## src/rtl/lcd_line_arbiter_pkg.sv

```systemverilog
// Shared types and constants for the LCD line arbiter.
package lcd_line_arbiter_pkg;
  localparam int LCD_LINE_W = 128;

  // Sixteen ASCII spaces: what the panel shows before anything is granted.
  localparam logic [LCD_LINE_W-1:0] LCD_BLANK_LINE = {16{8'h20}};

  typedef enum logic [2:0] {
    IDLE,
    LOAD,
    WAIT_BUSY,
    WAIT_DONE,
    HOLD
  } state_t;
endpackage

```

## src/rtl/lcd_line_arbiter_rr_arb2.sv

```systemverilog
// Two-input round-robin pick: on a tie the side not named by i_last wins.
module lcd_rr_arb2 (
  input  logic i_req0,
  input  logic i_req1,
  input  logic i_last,
  output logic o_any,
  output logic o_idx
);
  // Combinational grant; o_idx only meaningful when o_any is high.
  always_comb begin
    o_any = i_req0 | i_req1;
    if (i_req0 && i_req1) o_idx = ~i_last;
    else                  o_idx = i_req1;
  end
endmodule

```

## src/rtl/lcd_line_arbiter.sv

```systemverilog
// Arbitrates two line sources onto one LCD controller, holding each
// written line on the panel for HOLD_CYCLES before the next grant.
module lcd_line_arbiter
  import lcd_line_arbiter_pkg::*;
#(
  parameter int HOLD_CYCLES  = 1000,
  parameter int BUSY_TIMEOUT = 15
) (
  input  logic                  clock,
  input  logic                  reset,
  input  logic                  req0,
  input  logic [LCD_LINE_W-1:0] msg0,
  output logic                  ack0,
  input  logic                  req1,
  input  logic [LCD_LINE_W-1:0] msg1,
  output logic                  ack1,
  input  logic                  lcd_busy,
  output logic                  lcd_load,
  output logic [LCD_LINE_W-1:0] lcd_msg,
  output logic                  owner,
  output logic                  timeout_err
);
  localparam logic [15:0] HOLD_LAST = 16'(HOLD_CYCLES - 1);
  localparam logic [7:0]  BUSY_LAST = 8'(BUSY_TIMEOUT - 1);

  state_t                  r_state, w_next;
  logic [LCD_LINE_W-1:0]   r_msg;
  logic                    r_owner, r_last;
  logic                    r_ack0, r_ack1, r_terr;
  logic [15:0]             r_hcnt;
  logic [7:0]              r_bcnt;
  logic                    w_any, w_idx;
  logic                    w_grant, w_ack, w_timeout, w_hold_done;

  lcd_rr_arb2 u_arb (
    .i_req0 (req0),
    .i_req1 (req1),
    .i_last (r_last),
    .o_any  (w_any),
    .o_idx  (w_idx)
  );

  // State register; reset aborts any in-flight write.
  always_ff @(posedge clock or posedge reset) begin
    if (reset) r_state <= IDLE;
    else       r_state <= w_next;
  end

  // Next-state and single-cycle event decode.
  always_comb begin
    w_next      = r_state;
    w_grant     = 1'b0;
    w_ack       = 1'b0;
    w_timeout   = 1'b0;
    w_hold_done = 1'b0;
    case (r_state)
      IDLE: if (w_any) begin
        w_grant = 1'b1;
        w_next  = LOAD;
      end
      LOAD: w_next = WAIT_BUSY;
      WAIT_BUSY: begin
        if (lcd_busy) w_next = WAIT_DONE;
        else if (r_bcnt == BUSY_LAST) begin
          w_timeout = 1'b1;
          w_next    = HOLD;
        end
      end
      WAIT_DONE: if (!lcd_busy) begin
        w_ack  = 1'b1;
        w_next = HOLD;
      end
      HOLD: if (r_hcnt == HOLD_LAST) begin
        w_hold_done = 1'b1;
        w_next      = IDLE;
      end
      default: w_next = IDLE;
    endcase
  end

  // Datapath: message latch, ownership, acks, sticky error, dwell counters.
  always_ff @(posedge clock or posedge reset) begin
    if (reset) begin
      r_msg   <= LCD_BLANK_LINE;
      r_owner <= 1'b0;
      r_last  <= 1'b1;
      r_ack0  <= 1'b0;
      r_ack1  <= 1'b0;
      r_terr  <= 1'b0;
      r_hcnt  <= '0;
      r_bcnt  <= '0;
    end else begin
      r_ack0 <= w_ack & ~r_owner;
      r_ack1 <= w_ack &  r_owner;
      if (w_grant) begin
        r_msg   <= w_idx ? msg1 : msg0;
        r_owner <= w_idx;
      end
      if (w_timeout)   r_terr <= 1'b1;
      if (w_hold_done) r_last <= r_owner;
      // Counters run only in their own state, so they read zero on entry.
      r_bcnt <= (r_state == WAIT_BUSY) ? r_bcnt + 8'd1  : 8'd0;
      r_hcnt <= (r_state == HOLD)      ? r_hcnt + 16'd1 : 16'd0;
    end
  end

  assign lcd_load    = (r_state == LOAD);
  assign lcd_msg     = r_msg;
  assign owner       = r_owner;
  assign ack0        = r_ack0;
  assign ack1        = r_ack1;
  assign timeout_err = r_terr;
endmodule

```

## config.mk

```make
export PLATFORM = asap7
export DESIGN_NAME = lcd_line_arbiter
export DESIGN_NICKNAME = d
export VERILOG_FILES = /design/src/rtl/lcd_line_arbiter_pkg.sv /design/src/rtl/lcd_line_arbiter_rr_arb2.sv /design/src/rtl/lcd_line_arbiter.sv
export SDC_FILE = /design/constraint.sdc
export NUM_CORES = 1
export LEC_CHECK = 0
export BUFFER_PORTS_ARGS = -buffer_cell BUFx2_ASAP7_75t_R
export CORE_MARGIN = 0.5
export CORE_UTILIZATION = 35
export CORNER = BC
export CTS_BUF_LIST = BUFx16f_ASAP7_75t_R
export CTS_CLUSTER_DIAMETER = 15
export DETAILED_ROUTE_END_ITERATION = 12
export MAX_ROUTING_LAYER = M5
export PLACE_DENSITY = 0.6
export SYNTH_ARGS = -nofsm -noshare
export SYNTH_HDL_FRONTEND = slang
export SYNTH_HIERARCHICAL = 1
export SYNTH_MINIMUM_KEEP_SIZE = 0
export SYNTH_SLANG_ARGS = --single-unit
export TNS_END_PERCENT = 50
```

## constraint.sdc

```tcl
# times in ps, capacitances in fF
create_clock -name clock -period 730 [get_ports clock]
set_input_delay 0 -clock clock [delete_from_list [all_inputs] [get_ports clock]]
set_output_delay 0 -clock clock [all_outputs]
set_load 2 [all_outputs]
```

## asap7_excerpts/config.mk

```make
# From asap7/config.mk (excerpt)
# A value set with ?= is a default, which the design's own settings replace.
export DONT_USE_CELLS          = *x1p*_ASAP7* *xp*_ASAP7*
export DONT_USE_CELLS          += SDF* ICG*
export IO_PLACER_H             ?= M4
export IO_PLACER_V             ?= M5
export PLACE_DENSITY ?= 0.60
export MIN_ROUTING_LAYER       ?= M2
export MIN_CLK_ROUTING_LAYER   ?= M4
export MAX_ROUTING_LAYER       ?= M7
```

## asap7_excerpts/tech.lef

```lef
# From asap7/lef/asap7_tech_1x_201209.lef (excerpt)
LAYER M2
  TYPE ROUTING ;
  DIRECTION HORIZONTAL ;
  WIDTH 0.018 ;
  PITCH 0.045 0.036 ;
END M2
LAYER M3
  TYPE ROUTING ;
  DIRECTION VERTICAL ;
  PITCH 0.036 ;
  WIDTH 0.018 ;
END M3
LAYER M4
  TYPE ROUTING ;
  DIRECTION HORIZONTAL ;
  PITCH 0.048 ;
  WIDTH 0.024 ;
END M4
LAYER M5
  TYPE ROUTING ;
  DIRECTION VERTICAL ;
  PITCH 0.048 ;
  WIDTH 0.024 ;
END M5
LAYER M6
  TYPE ROUTING ;
  DIRECTION HORIZONTAL ;
  PITCH 0.064 ;
  WIDTH 0.032 ;
END M6
LAYER M7
  TYPE ROUTING ;
  DIRECTION VERTICAL ;
  PITCH 0.064 ;
  WIDTH 0.032 ;
  TYPE ROUTING ;
  DIRECTION VERTICAL ;
END M7
# From asap7/lef/asap7sc7p5t_28_R_1x_220121a.lef (excerpt)
SITE asap7sc7p5t
  CLASS CORE ;
  SIZE 0.054 BY 0.270 ;
END asap7sc7p5t
```

## asap7_excerpts/setRC.tcl

```tcl
# From asap7/setRC.tcl (excerpt)
# kohm/um and fF/um, for estimates until the routed wires are extracted.
set_layer_rc -layer M2 -resistance 4.62311E-02 -capacitance 1.84542E-01
set_layer_rc -layer M3 -resistance 3.63251E-02 -capacitance 1.53955E-01
set_layer_rc -layer M4 -resistance 2.03083E-02 -capacitance 1.89434E-01
set_layer_rc -layer M5 -resistance 1.93005E-02 -capacitance 1.71593E-01
set_layer_rc -layer M6 -resistance 1.18619E-02 -capacitance 1.76146E-01
set_layer_rc -layer M7 -resistance 1.25311E-02 -capacitance 1.47030E-01
set_wire_rc -signal -resistance 3.23151E-02 -capacitance 1.73323E-01
set_wire_rc -clock -resistance 5.13971E-02 -capacitance 1.44549E-01
```

## asap7_excerpts/cells.lib

```liberty
/* An excerpt, not the whole library; the values are those that the flow read. Cells: for some kinds
   of gate, the type with the most total area after synthesis. It also covers part of the worst
   setup path after synthesis. Some of that path's arcs have their delay table, with only the index
   points near the path's slews and loads. Units and nominal conditions, the same in each file, are
   given once. Other cells, attributes and tables are omitted. */
/* asap7/lib/NLDM/asap7sc7p5t_AO_RVT_FF_nldm_211120.lib.gz */
library (asap7sc7p5t_AO_RVT_FF_nldm_211120) {
  delay_model : table_lookup;
  capacitive_load_unit (1,ff);
  leakage_power_unit : "1pW";
  time_unit : "1ps";
  voltage_unit : "1V";
  input_threshold_pct_fall : 50;
  input_threshold_pct_rise : 50;
  nom_temperature : 0;
  nom_voltage : 0.77;
  output_threshold_pct_fall : 50;
  output_threshold_pct_rise : 50;
  slew_lower_threshold_pct_fall : 10;
  slew_lower_threshold_pct_rise : 10;
  slew_upper_threshold_pct_fall : 90;
  slew_upper_threshold_pct_rise : 90;
  operating_conditions (PVT_0P77V_0C) {
    process : 1;
    temperature : 0;
    voltage : 0.77;
  }
  cell (AOI21x1_ASAP7_75t_R) {
    area : 0.11664;
    leakage_power () {
      value : 80.7926;
    }
    pin (Y) {
      direction : output;
      function : "(!A1 * !B) + (!A2 * !B)";
    }
    pin (A1) {
      direction : input;
      capacitance : 1.23979;
    }
    pin (A2) {
      direction : input;
      capacitance : 1.08977;
    }
    pin (B) {
      direction : input;
      capacitance : 1.24162;
    }
  }
}
/* asap7/lib/NLDM/asap7sc7p5t_INVBUF_RVT_FF_nldm_220122.lib.gz */
library (asap7sc7p5t_INVBUF_RVT_FF_nldm_211120) {
  lu_table_template (delay_template_7x7_x1) {
    variable_1 : input_net_transition;
    variable_2 : total_output_net_capacitance;
  }
  cell (BUFx3_ASAP7_75t_R) {
    area : 0.08748;
    pin (Y) {
      direction : output;
      function : "A";
      timing () {
        related_pin : "A";
        timing_sense : positive_unate;
        timing_type : combinational;
        cell_fall (delay_template_7x7_x1) {
          index_1 ("10, 20");
          index_2 ("2.88, 5.76");
          values ( \
            "15.4008, 18.1104", \
            "18.4813, 21.196" \
          );
        }
      }
    }
    pin (A) {
      direction : input;
      capacitance : 0.693513;
    }
  }
}
/* asap7/lib/NLDM/asap7sc7p5t_OA_RVT_FF_nldm_211120.lib.gz */
library (asap7sc7p5t_OA_RVT_FF_nldm_211120) {
  cell (OA211x2_ASAP7_75t_R) {
    area : 0.11664;
    leakage_power () {
      value : 109.87;
    }
    pin (Y) {
      direction : output;
      function : "(A1 * B * C) + (A2 * B * C)";
    }
    pin (A1) {
      direction : input;
      capacitance : 0.541166;
    }
    pin (A2) {
      direction : input;
      capacitance : 0.570419;
    }
    pin (B) {
      direction : input;
      capacitance : 0.437017;
    }
    pin (C) {
      direction : input;
      capacitance : 0.447261;
    }
  }
}
/* asap7/lib/NLDM/asap7sc7p5t_SIMPLE_RVT_FF_nldm_211120.lib.gz */
library (asap7sc7p5t_SIMPLE_RVT_FF_nldm_250407) {
  lu_table_template (delay_template_7x7) {
    variable_1 : input_net_transition;
    variable_2 : total_output_net_capacitance;
  }
  cell (AND2x4_ASAP7_75t_R) {
    area : 0.1458;
    pin (Y) {
      direction : output;
      function : "(A * B)";
      timing () {
        related_pin : "B";
        timing_sense : positive_unate;
        timing_type : combinational;
        cell_rise (delay_template_7x7) {
          index_1 ("5, 10");
          index_2 ("2.88, 5.76, 11.52");
          values ( \
            "14.0492, 16.5452, 20.8609", \
            "15.5063, 17.9984, 22.314" \
          );
        }
      }
    }
    pin (A) {
      direction : input;
      capacitance : 1.12829;
    }
    pin (B) {
      direction : input;
      capacitance : 1.0873;
    }
  }
  cell (NAND2x1_ASAP7_75t_R) {
    area : 0.08748;
    cell_leakage_power : 73.0228;
    leakage_power () {
      value : 73.0228;
    }
    pin (Y) {
      direction : output;
      function : "(!A) + (!B)";
    }
    pin (A) {
      direction : input;
      capacitance : 1.07898;
    }
    pin (B) {
      direction : input;
      capacitance : 1.08055;
    }
  }
  cell (OR4x1_ASAP7_75t_R) {
    area : 0.10206;
    pin (Y) {
      direction : output;
      function : "(A) + (B) + (C) + (D)";
      timing () {
        related_pin : "D";
        timing_sense : positive_unate;
        timing_type : combinational;
        cell_fall (delay_template_7x7) {
          index_1 ("5, 10, 20, 40");
          index_2 ("1.44, 2.88, 5.76");
          values ( \
            "28.3551, 33.0621, 40.9857", \
            "29.148, 33.85, 41.7729", \
            "30.6621, 35.3639, 43.2724", \
            "33.0999, 37.8695, 45.8455" \
          );
        }
      }
    }
    pin (A) {
      direction : input;
      capacitance : 0.65693;
    }
    pin (B) {
      direction : input;
      capacitance : 0.613645;
    }
    pin (C) {
      direction : input;
      capacitance : 0.612334;
    }
    pin (D) {
      direction : input;
      capacitance : 0.630443;
    }
  }
  cell (XOR2x2_ASAP7_75t_R) {
    area : 0.16038;
    pin (Y) {
      direction : output;
      function : "(A * !B) + (!A * B)";
      timing () {
        related_pin : "B";
        timing_sense : non_unate;
        timing_type : combinational;
        cell_rise (delay_template_7x7) {
          index_1 ("10, 20, 40");
          index_2 ("1.44, 2.88, 5.76");
          values ( \
            "25.3921, 28.0178, 32.4869", \
            "28.3523, 30.9757, 35.4471", \
            "32.7811, 35.3928, 39.8584" \
          );
        }
      }
    }
    pin (A) {
      direction : input;
      capacitance : 0.995826;
    }
    pin (B) {
      direction : input;
      capacitance : 1.08174;
    }
  }
}
/* asap7/lib/NLDM/asap7sc7p5t_SEQ_RVT_FF_nldm_220123.lib */
library (asap7sc7p5t_SEQ_RVT_FF_nldm_220123) {
  lu_table_template (delay_template_7x7) {
    variable_1 : input_net_transition;
    variable_2 : total_output_net_capacitance;
  }
  cell (DFFASRHQNx1_ASAP7_75t_R) {
    area : 0.37908;
    leakage_power () {
      value : 190.671;
    }
    pin (QN) {
      direction : output;
      function : "IQN";
      timing () {
        related_pin : "CLK";
        timing_sense : non_unate;
        timing_type : rising_edge;
        cell_fall (delay_template_7x7) {
          index_1 ("5, 10");
          index_2 ("1.44, 2.88, 5.76, 11.52");
          values ( \
            "40.4407, 46.7566, 56.3899, 71.9257", \
            "41.9779, 48.2945, 57.9249, 73.4601" \
          );
        }
      }
    }
    pin (CLK) {
      direction : input;
      capacitance : 0.503152;
    }
    pin (D) {
      direction : input;
      capacitance : 0.623429;
    }
    pin (RESETN) {
      direction : input;
      capacitance : 0.802909;
    }
    pin (SETN) {
      direction : input;
      capacitance : 1.16446;
    }
    ff (IQN,IQNN) {
      clear : "!SETN";
      clocked_on : "CLK";
      next_state : "!D";
      preset : "!RESETN";
    }
  }
}
```

=== The excerpt's cells in the synthesized netlist ===
{| class="wikitable"
|+ Instances and area
! cell !! count !! total area (um^2)
|-
| DFFASRHQNx1 || 160 || 60.653
|-
| AOI21x1 || 132 || 15.396
|-
| OA211x2 || 129 || 15.047
|-
| NAND2x1 || 146 || 12.772
|-
| XOR2x2 || 5 || 0.802
|-
| OR4x1 || 6 || 0.612
|-
| AND2x4 || 1 || 0.146
|-
| BUFx3 || 1 || 0.087
|-
| types not in the excerpt (15) || 401 || 22.482
|-
| total || 981 || 127.998
|}

=== Slew, load and delay along the worst setup path after synthesis ===
Ideal clock, no wire load.

* Path kind: register to register
* Clock arrival at the launching flip-flop: 0.0 ps

{| class="wikitable"
|+ Arc by arc
! cell !! timing arc !! edge in and out !! slew at the input (ps) !! output load (fF) !! arc delay (ps)
|-
| DFFASRHQNx1 || CLK to QN || rise to fall || 0.0 || 3.99 || 48.9
|-
| OR5x1 || A to Y || fall to fall || 32.1 || 0.69 || 31.2
|-
| BUFx3 || A to Y || fall to fall || 11.4 || 5.75 || 18.5
|-
| OR4x1 || D to Y || fall to fall || 12.8 || 4.50 || 38.7
|-
| OR3x1 || C to Y || fall to fall || 28.3 || 1.71 || 26.8
|-
| XOR2x2 || B to Y || fall to rise || 13.7 || 1.09 || 25.8
|-
| AND2x4 || B to Y || rise to rise || 8.1 || 0.62 || 13.0
|}

* Arrival: 203.0 ps
* Required time: 715.4 ps
* Setup slack: 512.4 ps

==> summary.txt <==
TNS Setup -> 0 ps
Slew margin rel. -> 29.4%
DP HPWL -> 2300 um
Global route total overflow -> 0
CP Buf/Inv Count -> 3
Longest Clk Path Bufs -> 2
R2R Path Start -> r_state[2]$_DFFE_PP0P_
Pleak -> 0.114 uW
Synth Register Bits -> 160
Simple-gate portion of the synthesized area -> 14.3%
Hold Slack -> 0.653 ps
Initial drt markers -> 298
RSZ-0062 raised after global routing -> no
Yosys warnings -> 33
Via density -> 5.81
Main synth FF type -> DFFASRHQNx1
CTS Buf Count -> 17
Fin crit share -> 48.6%
Area growth syn-to-layout -> 66.3%
Share of layout cells above drive strength 1 -> 55.9%
Largest net degree at the start of global routing -> 92
CTS tree -> built
Routed len/inst -> 1.60 um
Post-DRT Antenna Nets -> 0
Status -> finished, final reports clean
Max-slew violations -> 0
Detailed Routing Iterations Pass 1 -> 4
H-tree depth reported by CTS -> 4
Register area -> 60.7 um^2
Mapped Area -> 128 um^2
Diode count -> 0
Rows -> 70
Final core utilization -> 59.1%
Nets -> 2341
CP endpoint kind -> flop
Vert. Die Dim -> 20.1 um
Crit-path max cell delay -> 65 ps
First-pass GRT wire length -> 5340 um
Compound-gate portion of the synthesized area -> 24.6%
Crit path max-delay family -> buffers and inverters
Crit-path slowest cell -> BUFx3
# setup viols final -> 0
DRT Wirelength -> 3570 um
Postcts setup bufs -> 0
Clock sink count -> 160
Clock latency on the worst-skew pair -> 48 ps
Avg Cell Area, Syn -> 0.130 um^2
CP Launch Type -> flop
Die Wd -> 20.1 um
Seq/Total Area, Yosys -> 47.4%
Worst Setup Path Type -> reg2reg
Starting Density -> 35.5%
Most numerous cell on the critical path -> BUFx2
XOR/XNOR Fraction of Synth Area -> 0.626%
CTS root buf -> BUFx16f
Hold depth -> 6
Cell variety after synth -> 23
Multi-input logic area -> 50.8 um^2
Max-cap violations -> 0
Via count -> 13000
Worst EP required -> 763 ps
Hold Startpoint -> msg1[112]
Crit path arrival time -> 388 ps
Clk_skew -> 5.18 ps
Area of the core -> 360 um^2
Reg-to-Reg End -> lcd_msg[74]$_DFFE_PP0P_
Slew @ Worst Pin -> 226 ps
Min Tclk post-route -> 355 ps
Residual DRC -> 0
Reg-to-reg setup timing slack -> 375 ps
Die area -> 405 um^2
IO Pins -> 394
PD cells -> 9590 nW/um^2
Hold Vio Cnt, Final -> 0
Asr flop ratio synth -> 100%
Vias in the first global route -> 11500
Clock transition at the registers of the reported paths -> 11 ps
Hold Path End -> lcd_msg[112]$_DFFE_PP0P_
Largest family of logic cells by synthesized area -> compound AO/OA/AOI/OAI gates
Worst hold path class -> in2reg
CP Cell Sequence -> AND4x2, BUFx3, OA211x2, BUFx2, AOI21x1, BUFx2
Port bufs -> 393
Total track usage -> 13.1%
FF-to-FF path depth -> 6
Peak VDD IR -> 3.09 mV
Mapped Cells -> 981
CP max FO -> 73
Gpl congestion -> 0.595
Adder-cell share of the synthesized area -> 0%
Fill cells -> 1946
F_max -> 2820 MHz
-- worst max path at each step --
| stage | from | endpoint | slack [ps] | cells past startpoint |
|---|---|---|---|---|
| after floorplan | reset | lcd_msg[101]$_DFFE_PP1P_ | 296 | 1 |
| after global placement | r_state[2]$_DFFE_PP0P_ | lcd_msg[84]$_DFFE_PP0P_ | 460 | 4 |
| after detailed placement | r_state[2]$_DFFE_PP0P_ | owner$_DFFE_PP0P_ | 455 | 4 |
| after CTS | r_state[2]$_DFFE_PP0P_ | lcd_msg[84]$_DFFE_PP0P_ | 426 | 6 |
| after global routing | r_state[2]$_DFFE_PP0P_ | lcd_msg[81]$_DFFE_PP0P_ | 376 | 6 |
| final | r_state[2]$_DFFE_PP0P_ | lcd_msg[74]$_DFFE_PP0P_ | 375 | 6 |
-- state kept, by name, summed over array words and instances, names as in the netlist --
name,cells
ack0,1
lcd_msg,128
r_bcnt,8
ack1,1
r_last,1
owner,1
r_state,3
timeout_err,1
r_hcnt,16
-- metrics by stage --
stage / total power, uW / instances / cell area [um^2] / setup WS [ps]
after floorplan: 1150 / 1140 / 135 / 296
after global placement: 1370 / 1617 / 164 / 460
after detailed placement: 1380 / 1617 / 164 / 455
after CTS: 1900 / 1981 / 195 / 426
after global routing: 2110 / 2232 / 213 / 376
final: 2040 / 2232 / 213 / 375
-- cells in the mapped netlist (2+ instances only) --
library cell / instances / share of area, %
INVx1: 273 / 9.3
NAND2x1: 146 / 10
OR3x1: 12 / 0.82
OAI21x1: 6 / 0.55
DFFASRHQNx1: 160 / 47
XOR2x2: 5 / 0.63
NOR2x1: 3 / 0.21
OR4x1: 6 / 0.48
BUFx2: 62 / 3.5
AND4x1: 4 / 0.32
OA21x2: 2 / 0.16
AND3x1: 18 / 1.2
AOI21x1: 132 / 12
OR2x2: 9 / 0.62
AND2x2: 7 / 0.48
OA211x2: 129 / 12
-- cell usage in the layout, fill, tap and decap left out, types with 17 or more instances in the layout --
cell type and count:
BUFx16f 17, TIEHIx1 160, DFFASRHQNx1 160, BUFx2 977
AND3x1 18, OA211x2 129, NAND2x1 146, AOI21x1 132
INVx1 275
-- worst register-to-register path: stages, from the launching register on --
cell         delay, ps
DFFASRHQNx1         63
AND4x2              44
BUFx3              105
OA211x2             87
BUFx2               16
AOI21x1              8
BUFx2               17
-- final cells by class --
cell class / instances / share of cell area (%)
repair buffers: 984 / 33.9
flip-flops and latches: 160 / 28.5
multi-input cells: 483 / 23.8
inverters: 274 / 5.65
tie cells: 160 / 3.29
clock buffers: 17 / 2.56
well taps: 140 / 1.92
clock inverters: 14 / 0.377
-- logic make-up after synthesis --
family | after synthesis
AO/OA/AOI/OAI | 271
other | 1
XOR/XNOR | 5
AND/OR/NAND/NOR | 207
flip-flops | 160
buffers and inverters | 337
-- per-layer routing --
layer  GRT usage, %  wire length (um)  up-vias
M6                -                 0        0
M4             3.84               376      244
M2             22.5              1240     6827
M7                -                 0        -
M5             3.14               165        0
M1                -                 -     5108
M3             20.0              1790      782
-- what timing repair did --
item,4_1_cts,5_1_grt
gates resized for setup,0,0
endpoints found under the hold margin,170,86
hold buffers,333,251
-- where the power goes --
group	total [uW]	switching, uW	internal [uW]	leakage (uW)
sequential	654	121	533	0.0191
combinational	1030	462	568	0.0891
clock	359	141	218	0.00599
Power figures use the tool's default switching activity.
